File: config.mk
export PLATFORM = asap7
export DESIGN_NAME = load_store_unit
export DESIGN_NICKNAME = d
export VERILOG_FILES = /design/src/rtl/load_store_unit.sv
export SDC_FILE = /design/constraint.sdc
export NUM_CORES = 1
export LEC_CHECK = 0
export BUFFER_PORTS_ARGS = -buffer_cell BUFx2_ASAP7_75t_R
export CELL_PAD_IN_SITES_DETAIL_PLACEMENT = 0
export CELL_PAD_IN_SITES_GLOBAL_PLACEMENT = 1
export CORE_MARGIN = 1.5
export CORE_UTILIZATION = 36
export CORNER = BC
export DETAILED_ROUTE_END_ITERATION = 6
export GPL_TIMING_DRIVEN = 0
export HOLD_SLACK_MARGIN = 10.0
export PLACE_DENSITY = 0.8
export SETUP_SLACK_MARGIN = 30.0
export SYNTH_ARGS = -nofsm -noshare
export SYNTH_HDL_FRONTEND = slang
export SYNTH_SLANG_ARGS = --single-unit
File: constraint.sdc
# times in ps, capacitances in fF
create_clock -name clk -period 210 [get_ports clk]
set_clock_uncertainty 15 [all_clocks]
set_input_delay 10.5 -clock clk [delete_from_list [all_inputs] [get_ports clk]]
set_output_delay 10.5 -clock clk [all_outputs]
set_load 1 [all_outputs]
File: src/rtl/load_store_unit.sv
// Load/store unit: turns one CPU byte/halfword/word access into a single
// word-aligned memory request with lane enables, an ack timeout and load extension.
//
// state | meaning
// IDLE  | waiting for req_valid; the request is registered on acceptance
// ISSUE | mem_req held high until mem_ack or until the timeout expires
// RESP  | one-cycle done pulse carrying err/rdata, then back to IDLE
module load_store_unit #(
  parameter int unsigned TIMEOUT = 16
) (
  input  logic        clk,
  input  logic        reset,
  input  logic        req_valid,
  input  logic        req_write,
  input  logic [1:0]  req_size,
  input  logic        req_signed,
  input  logic [31:0] req_addr,
  input  logic [31:0] req_wdata,
  output logic        busy,
  output logic        done,
  output logic        err,
  output logic [31:0] rdata,
  output logic        mem_req,
  output logic        mem_we,
  output logic [31:0] mem_addr,
  output logic [3:0]  mem_be,
  output logic [31:0] mem_wdata,
  input  logic        mem_ack,
  input  logic [31:0] mem_rdata
);

  localparam logic [1:0] S_IDLE  = 2'd0;
  localparam logic [1:0] S_ISSUE = 2'd1;
  localparam logic [1:0] S_RESP  = 2'd2;
  localparam logic [7:0] TO_LOAD = 8'(TIMEOUT - 1);

  logic [1:0]  state_q, state_d;
  logic [7:0]  cnt_q, cnt_d;
  logic        we_q, sgn_q, err_q;
  logic [1:0]  size_q;
  logic [31:0] addr_q, wdata_q, rdata_q;
  logic        req_legal;
  logic [3:0]  be;
  logic [31:0] wdata_rep;
  logic [7:0]  byte_lane;
  logic [15:0] half_lane;
  logic [31:0] load_ext;

  always_comb begin
    case (req_size)
      2'b00:   req_legal = 1'b1;
      2'b01:   req_legal = ~req_addr[0];
      2'b10:   req_legal = (req_addr[1:0] == 2'b00);
      default: req_legal = 1'b0;
    endcase
  end

  always_comb begin
    be        = 4'b0000;
    wdata_rep = 32'h0;
    case (size_q)
      2'b00: begin
        be        = 4'b0001 << addr_q[1:0];
        wdata_rep = {4{wdata_q[7:0]}};
      end
      2'b01: begin
        be        = addr_q[1] ? 4'b1100 : 4'b0011;
        wdata_rep = {2{wdata_q[15:0]}};
      end
      2'b10: begin
        be        = 4'b1111;
        wdata_rep = wdata_q;
      end
      default: ;
    endcase
  end

  always_comb begin
    case (addr_q[1:0])
      2'd0:    byte_lane = mem_rdata[7:0];
      2'd1:    byte_lane = mem_rdata[15:8];
      2'd2:    byte_lane = mem_rdata[23:16];
      default: byte_lane = mem_rdata[31:24];
    endcase
    half_lane = addr_q[1] ? mem_rdata[31:16] : mem_rdata[15:0];
    case (size_q)
      2'b00:   load_ext = {{24{sgn_q & byte_lane[7]}}, byte_lane};
      2'b01:   load_ext = {{16{sgn_q & half_lane[15]}}, half_lane};
      default: load_ext = mem_rdata;
    endcase
  end

  // Ack is tested before the terminal count, so an ack in the last allowed cycle still succeeds.
  always_comb begin
    state_d = state_q;
    cnt_d   = cnt_q;
    case (state_q)
      S_IDLE: begin
        if (req_valid) begin
          state_d = req_legal ? S_ISSUE : S_RESP;
          cnt_d   = TO_LOAD;
        end
      end
      S_ISSUE: begin
        if (mem_ack || cnt_q == 8'd0) state_d = S_RESP;
        else                          cnt_d   = cnt_q - 8'd1;
      end
      S_RESP:  state_d = S_IDLE;
      default: state_d = S_IDLE;
    endcase
  end

  always_ff @(posedge clk) begin
    if (reset) begin
      state_q <= S_IDLE;
      cnt_q   <= 8'd0;
      we_q    <= 1'b0;
      sgn_q   <= 1'b0;
      size_q  <= 2'b00;
      addr_q  <= 32'h0;
      wdata_q <= 32'h0;
      err_q   <= 1'b0;
      rdata_q <= 32'h0;
    end else begin
      state_q <= state_d;
      cnt_q   <= cnt_d;
      if (state_q == S_IDLE && req_valid) begin
        we_q    <= req_write;
        sgn_q   <= req_signed;
        size_q  <= req_size;
        addr_q  <= req_addr;
        wdata_q <= req_wdata;
        err_q   <= ~req_legal;
        rdata_q <= 32'h0;
      end else if (state_q == S_ISSUE) begin
        if (mem_ack) begin
          err_q   <= 1'b0;
          rdata_q <= we_q ? 32'h0 : load_ext;
        end else if (cnt_q == 8'd0) begin
          err_q   <= 1'b1;
          rdata_q <= 32'h0;
        end
      end
    end
  end

  assign busy      = (state_q != S_IDLE);
  assign done      = (state_q == S_RESP);
  assign err       = done & err_q;
  assign rdata     = rdata_q;
  assign mem_req   = (state_q == S_ISSUE);
  assign mem_we    = mem_req & we_q;
  assign mem_be    = mem_req ? be : 4'b0000;
  assign mem_addr  = {addr_q[31:2], 2'b00};
  assign mem_wdata = wdata_rep;

endmodule

# ---- Word level (Yosys, flattened, before mapping)
# Cells that the tools add are included.
dict set report totals {
  ff_bits 111
  inputBits 104
  output_inout_bits 105
  elab_cells 68
}
dict set report op_classes {
  n_addsub 1
  eq_ne 11
  shifts 1
  muxes 22
  n_bitwise 6
  reduce_logical 18
}
# cell count
set ops {}
lappend ops {{32-bit two-way mux} 3}
lappend ops {{32-bit case mux with 3 select lines} 1}
lappend ops {{32-bit case mux with 2 select lines} 1}
lappend ops {{8-bit case mux with 3 select lines} 1}
lappend ops {{16-bit two-way mux} 1}
lappend ops {{8-bit two-way mux} 2}
lappend ops {{8-bit case mux with 2 select lines} 1}
lappend ops {{4-bit case mux with 3 select lines} 1}
lappend ops {{2-bit zero test} 5}
lappend ops {{2-bit by 1-bit == test with 1-bit output, second input constant} 4}
lappend ops {{2-bit == test, second input constant} 4}
lappend ops {{8-bit zero test} 1}
lappend ops {{4-bit two-way mux} 2}
lappend ops {{2-bit nonzero test} 4}
lappend ops {{8-bit by 1-bit subtractor with 8-bit output, second input constant} 1}
lappend ops {{2-bit two-way mux} 3}
lappend ops {{2-bit AND reduction} 3}
lappend ops {{1-bit bitwise AND} 4}
lappend ops {{1-bit two-way mux} 4}
lappend ops {{2-bit inequality test, second input constant} 2}
lappend ops {{2-bit case mux with 2 select lines} 1}
lappend ops {{1-bit by 2-bit left shift with 4-bit output, first input constant} 1}
lappend ops {{1-bit case mux with 3 select lines} 1}
lappend ops {{3-bit AND reduction} 1}
lappend ops {{6 further kinds} 7}

# ---- Depth between registers and ports, before layout
# Gate-level depths: netlist of run 1.
dict set report logic_depth {
  depth_word 6
  ltp_mapped 7
  mapped_depth_nobuf 5
}

# ---- Worst setup path before layout of run 1
# Ideal clock, no wire load.
dict set report synth_timing {
  path_type {reg2reg}
  startpoint {register cnt_q[0]}
  endpoint {register rdata_q[10], in the netlist rdata[10]}
  setup_time_ps 11.5
  arrival_time_ps 176.7
  t_required_ps 183.5
  setup_slack_ps 6.8
  stages_incl_launch_ff 7
  n_path_buf 1
  period_less_slack_ps 203.2
  cell_sequence {DFFHQNx1 > AND5x2 > AND2x4 > OAI21x1 > NAND2x2 > BUFx12f > OAI22x1}
}
dict set report synth_via {
  elab_chain_len 3
}
# item line
set synth_lines {}
lappend synth_lines {{start, declared} 38} ;# logic [7:0] cnt_q, cnt_d;
lappend synth_lines {{start signal, assigned} 126} ;# cnt_q <= cnt_d;
lappend synth_lines {{8-bit zero test} 139} ;# end else if (cnt_q == 8'd0) begin
lappend synth_lines {{2-bit nonzero test (no line)} -}
lappend synth_lines {{2-bit AND reduction (no line)} -}
lappend synth_lines {{end signal, assigned} 138} ;# rdata_q <= we_q ? 32'h0 : load_ext;
lappend synth_lines {{end, declared} 41} ;# logic [31:0] addr_q, wdata_q, rdata_q;
# No other way between the ends.
# A chain may end at the register's enable or synchronous reset.

# ---- Final worst setup path of run 1
dict set report layout_timing {
  startpoint {register size_q[0]}
  endpoint {register rdata_q[30], in the netlist rdata[30]}
}
dict set report layout_via {
  elab_chain_len 4
  word_cells_on_any_way 5
  cone_classes {1 x eq/ne; 3 x mux; 1 x reduce/logical}
}
# item line
set layout_lines {}
lappend layout_lines {{start, declared} 40} ;# logic [1:0] size_q;
lappend layout_lines {{start signal, assigned} 130} ;# size_q <= req_size;
lappend layout_lines {{2-bit by 1-bit == test with 1-bit output / 2-bit zero test (equally long branches)} 86} ;# case (size_q)
lappend layout_lines {{32-bit case mux with 2 select lines *} 86}
lappend layout_lines {{32-bit two-way mux *} 138}
lappend layout_lines {{32-bit two-way mux *} 136} ;# if (mem_ack) begin
# Every way passes the cells marked *; elsewhere a longest branch is shown, timed or not.

==> results of run 1 <==
[state kept, by name, summed over array words and instances (netlist names)]
signal   flops
cnt_q        8
addr_q      32
we_q         1
sgn_q        1
err_q        1
wdata_q     32
state_q      2
rdata       32
size_q       2
[layout make-up]
type	instances	area [sq um]
Buffer	88	10.2
Tap cell	112	3.27
Multi-Input combinational cell	393	43.0
Sequential cell	111	32.4
Tie cell	2	0.0875
Clock inverter	6	1.17
Clock buffer	10	1.04
Inverter	106	4.78
Timing Repair Buffer	652	51.6
Fill cell	1071	86.0
[Yosys cell counts (all sizes together) (2+ instances only)]
| library cell | n |
|---|---|
| OR4 | 3 |
| AOI22 | 3 |
| AND5 | 2 |
| NAND3 | 2 |
| AO21 | 20 |
| OAI22 | 28 |
| AO22 | 7 |
| OA211 | 90 |
| XNOR2 | 2 |
| AND3 | 9 |
| AOI21 | 13 |
| OR2 | 4 |
| AND2 | 20 |
| NOR2 | 15 |
| NAND2 | 50 |
| AO32 | 5 |
| BUF | 88 |
| OAI21 | 10 |
| OR3 | 63 |
| INV | 106 |
| OA21 | 44 |
| DFFHQN | 111 |
[metal layers]
metal,vias to the layer above,global-route usage [%]
M1,3682,-
M2,5017,21.4
M3,768,17.7
M5,2,2.25
M4,118,3.97
M7,-,0
M6,0,0
[final timing paths]
kind            startpoint           to  slack (ps)  depth (start not counted)
min          req_wdata[11]  wdata_q[11]          12                          6
min reg2reg       rdata[9]     rdata[9]          21                          1
max reg2reg      size_q[0]    rdata[30]         -18                          8
max              size_q[0]    rdata[30]         -18                          8
[where the power goes]
group	switching (W)	total, W	internal, W
sequential	0.0000331	0.000899	0.000866
combinational	0.000402	0.000992	0.000590
clock	0.000323	0.000470	0.000147
total	0.000757	0.00236	0.00160
[critical path: stages, from the launching register on]
cell      delay [ps]
DFFHQNx1          48
BUFx3             20
BUFx6f            13
AND2x4            13
OA211x2           25
OR4x2             40
BUFx6f            18
OA21x2            14
OAI22x1           10
[repair_timing]
item,4_1_cts,5_1_grt
endpoints found under the hold margin,108,97
hold buffers,214,179
pin swaps,46,103
cloned,3,6
endpoints found under the setup margin,114,128
setup buffers,32,13
gates resized for setup,130,64
[cells in the final DEF, fill, tap and decap left out, types with 2 or more instances in the layout]
cell type and count:
BUFx6f 46, XNOR2x2 2, INVx5 2, OAI22x1 28
AOI21x1 13, INVx6 2, AOI22x1 3, NAND3x1 2
OAI21x1 10, CKINVDCx6p67 2, BUFx4 10, BUFx12f 18
AND2x2 15, NAND2x2 8, OA21x2 44, NOR2x2 5
DFFHQNx1 109, NOR2x1 10, AND5x2 2, NAND2x1 42
OA211x2 90, TIELOx1 2, AO21x1 20, INVx2 2
AND3x1 7, BUFx3 66, AND2x4 5, BUFx2 607
AO32x1 5, BUFx4f 3, INVx1 102, OR4x2 2
AO22x2 7, DFFHQNx2 2, OR3x1 62, AND3x4 2
OR2x2 3
[kinds of logic after synthesis]
| logic type | synth area share (%) |
|---|---|
| AO/OA/AOI/OAI | 29.9 |
| XOR/XNOR | 0.373 |
| buffers and inverters | 13.9 |
| flip-flops | 37.6 |
| other | 0.0508 |
| AND/OR/NAND/NOR | 18.1 |
[per-stage QoR]
stage          instances  area, sq um  setup TNS, ps  worst slack, ps  power, W
2_1_floorplan        700         86.6              0             10.7   0.00140
3_3_place_gp        1017          105           -146            -8.12   0.00157
3_5_place_dp        1017          105           -155            -9.33   0.00157
4_1_cts             1282          130           -506            -15.6   0.00221
5_1_grt             1480          147          -1063            -22.0   0.00242
6_report            1480          147           -701            -17.7   0.00236
==> results.sh, run 1 <==
export IMPL_status="finished, violations left"
export IMPL_failed_checks="setup timing"
export IMPL_post_route_util_pct=63.2
export IMPL_synthFlopType="DFFHQNx1"
export IMPL_ant_nets=0
export IMPL_drive_gt1_share_pct=69.4
export IMPL_drt_iter0_markers=164
export IMPL_cts_made_buffers=9
export IMPL_finalHoldViolCount=0
export IMPL_synthArstFlopShare_pct=0
export IMPL_htreeDepth=3
export IMPL_area_delta_synth_final_pct=71.4
export IMPL_wl_m2_mm=1.09
export IMPL_synth_cell_types=36
export IMPL_ir_worst_vdd_v=0.00559
export IMPL_ioPinCount=209
export IMPL_required_ps=236
export IMPL_end_kind="register"
export IMPL_via_count=9587
export IMPL_synth_cells=699
export IMPL_yosys_area_top_type="DFFHQNx1"
export IMPL_start_util_pct=36.8
export IMPL_worst_ep_arrival_time_ps=254
export IMPL_cp_start_kind="register"
export IMPL_synth_avg_cell_area_sq_um=0.123
export IMPL_diodes=0
export IMPL_rsz0062_at_grt="yes"
export IMPL_fin_crit_ps=228
export IMPL_slew_viol_final=0
export IMPL_p_per_area_mw_per_mm2=16000
export IMPL_routed_wl_mm=3.05
export IMPL_period_share_pct=108
export IMPL_fmax_mhz=4390
export IMPL_grt_usage_pct=9.28
export IMPL_drc=0
export IMPL_cts_tree="built"
export IMPL_worst_pin_slew_ps=50.8
export IMPL_setup_viol=66
export IMPL_setup_ws_ps=-17.7
export IMPL_wl_m4_microns=404
export IMPL_synth_area_leaders="DFFHQNx1, OA211x2, OR3x1, BUFx2, INVx1"
export IMPL_die_w_microns=18.5
export IMPL_wl_per_cell_microns=2.06
export IMPL_cts_sinks=111
export IMPL_ys_warn_count=1
export IMPL_p_leak_nw=99.3
export IMPL_grt_first_pass_wirelength_mm=4.09
export IMPL_clk_latency_ps=52
export IMPL_die_h_microns=18.5
export IMPL_dp_final_hpwl_mm=1.94
export IMPL_grt_pass1_vias=7847
export IMPL_path_clk_slew_ps=30
export IMPL_routed_via_density=6.48
export IMPL_ys_ff_latch=111
export IMPL_syn_area_sq_um=86.0
export IMPL_ctsRootBufferMaster="BUFx4"
export IMPL_grt_max_degree=21
export IMPL_dr_pass1_iters=4
export IMPL_max_clock_path_buffers=2
export IMPL_crit_type="reg2reg"
export IMPL_core_region_area_sq_um=234
export IMPL_gp_congestion=0.563
export IMPL_overflow=0
export IMPL_slew_headroom_pct=84.1
export IMPL_io_buffer_count=205
export IMPL_cap_viol_max_count=0
export IMPL_critical_path_max_fanout=5
export IMPL_rows=56
export IMPL_dieArea_sq_um=341
export IMPL_hp_class="in2reg"
export IMPL_yosysSeqAreaShare_pct=37.6
export IMPL_whs_ps=11.7
export IMPL_synth_top_area_share_pct=37.6
export IMPL_wl_m3_mm=1.46
export IMPL_finalNetCount=1467
Note: power is estimated with default switching activity, not from simulation.
==> run 2, diff against run 1 <==
--- a/config.mk
+++ b/config.mk
@@ -8,7 +8,7 @@
 export BUFFER_PORTS_ARGS = -buffer_cell BUFx2_ASAP7_75t_R
 export CELL_PAD_IN_SITES_DETAIL_PLACEMENT = 0
 export CELL_PAD_IN_SITES_GLOBAL_PLACEMENT = 1
-export CORE_MARGIN = 1.5
+export CORE_MARGIN = 1
 export CORE_UTILIZATION = 36
 export CORNER = BC
 export DETAILED_ROUTE_END_ITERATION = 6
@@ -16,6 +16,7 @@
 export HOLD_SLACK_MARGIN = 10.0
 export PLACE_DENSITY = 0.8
 export SETUP_SLACK_MARGIN = 30.0
+export SKIP_CTS_REPAIR_TIMING = 1
 export SYNTH_ARGS = -nofsm -noshare
 export SYNTH_HDL_FRONTEND = slang
 export SYNTH_SLANG_ARGS = --single-unit
==> run 2 against run 1 <==
Compared with the run above: the run ends with hold timing, setup timing unresolved; maximum frequency up 0.21%; worst setup slack better by 0.47 ps; count of clock-buffer cells in the layout up 1; clock power up 10%; sequential power about the same; via count down 13%; core utilization down 6.0 points; global-route usage down 0.21 points; die area down 11%; critical endpoint is now rdata[29]; largest power group is now registers.
==> results.sh, run 2 (synthesis results as in run 1) <==
export IMPL_status="finished, violations left"
export IMPL_failed_checks="hold timing, setup timing"
export IMPL_fin_crit_ps=227
export IMPL_grt_pass1_vias=6616
export IMPL_worstRegToRegCells=8
export IMPL_rrSetupSlack_ps=-17
export IMPL_p_per_area_mw_per_mm2=17200
export IMPL_io_buffer_count=205
export IMPL_cts_sinks=111
export IMPL_path_clk_slew_ps=26
export IMPL_fin_cells=1298
export IMPL_wl_per_cell_microns=1.99
export IMPL_rsz0062_at_grt="yes"
export IMPL_cts_tree="built"
export IMPL_diodes=0
export IMPL_routed_via_density=6.46
export IMPL_ioPinCount=209
export IMPL_dr_pass1_iters=4
export IMPL_final_cell_area_sq_um=133
export IMPL_ctsRootBufferMaster="BUFx4"
export IMPL_ant_nets=0
export IMPL_tns_ps=-521
export IMPL_fmax_mhz=4400
export IMPL_drt_iter0_markers=176
export IMPL_routed_wl_mm=2.59
export IMPL_drive_gt1_share_pct=64.8
export IMPL_p_leak_nw=89.0
export IMPL_gp_congestion=0.567
export IMPL_grt_max_degree=21
export IMPL_dieArea_sq_um=305
export IMPL_required_ps=236
export IMPL_final_cell_mix="BUFx2, DFFHQNx1, INVx1, OA211x2, OR3x1"
export IMPL_slew_headroom_pct=83.3
export IMPL_final_common_cell="BUFx2"
export IMPL_p_total_w=0.00229
export IMPL_nFillCells=1259
export IMPL_dp_cells=1017
export IMPL_period_share_pct=108
export IMPL_crit_type="reg2reg"
export IMPL_drc=0
export IMPL_worst_ep_arrival_time_ps=254
export IMPL_area_delta_synth_final_pct=54.7
export IMPL_slew_viol_final=0
export IMPL_core_region_area_sq_um=233
export IMPL_critical_path_max_fanout=7
export IMPL_grt_usage_pct=9.07
export IMPL_worst_pin_slew_ps=53.5
export IMPL_finalNetCount=1285
export IMPL_cts_made_buffers=9
export IMPL_overflow=0
export IMPL_start_util_pct=37.0
export IMPL_die_h_microns=17.5
export IMPL_setup_viol=56
export IMPL_min_path_cells=3
export IMPL_rows=56
export IMPL_via_count=8381
export IMPL_ir_worst_vdd_v=0.00492
export IMPL_hp_class="in2reg"
export IMPL_htreeDepth=3
export IMPL_clk_latency_ps=52
export IMPL_finalHoldViolCount=40
export IMPL_cp_start_kind="register"
export IMPL_dp_final_hpwl_mm=1.83
export IMPL_max_clock_path_buffers=2
export IMPL_cap_viol_max_count=0
export IMPL_dpl_cell_area_sq_um=105
export IMPL_die_w_microns=17.5
export IMPL_whs_ps=-17.2
export IMPL_grt_first_pass_wirelength_mm=3.47
export IMPL_setup_ws_ps=-17.3
export IMPL_end_kind="register"
-- run 2: metrics by stage --
stage / setup slack, ps / utilization [%]
finish: -17.3 / 57.2
detailed placement: -9.02 / 45.0
global route: -22.4 / 57.2
global placement: -7.19 / 45.0
floorplan: 10.7 / -
CTS: -55.1 / 46.2
-- run 2: report_power, final --
group	internal, W	switching [W]
combinational	0.000510	0.000367
sequential	0.000866	0.0000342
clock	0.000205	0.000312
-- run 2: cell type report --
cell class              count  area (sq um)  share of cell area [%]
plain buffers              88          9.87                    7.42
clock buffers              11          1.47                    1.11
clock inverters             5          1.18                   0.887
inverters                 106          4.78                    3.59
multi-input cells         393          43.0                    32.3
flip-flops and latches    111          32.4                    24.3
well taps                 112          3.27                    2.45
tie cells                   2        0.0875                  0.0657
repair buffers            470          37.0                    27.8
-- run 2: worst paths after layout --
kind | start | endpoint
setup / recovery | size_q[0] | rdata[29]
setup reg to reg | size_q[0] | rdata[29]
hold / removal | req_wdata[8] | wdata_q[8]
hold reg to reg | rdata[23] | rdata[23]
-- run 2: worst max-delay path: stages (launching register included) --
cell	delay, ps
DFFHQNx1	44
BUFx3	19
BUFx6f	13
AND2x4	13
OA211x2	24
OR4x2	44
BUFx6f	20
OA21x2	14
OAI22x1	10
-- run 2: per-layer routing --
layer	GRT usage (%)	wire (microns)
M2	21.0	993
M3	16.0	1190
M4	4.70	310
M5	3.18	96
M6	0	0
M7	0	0
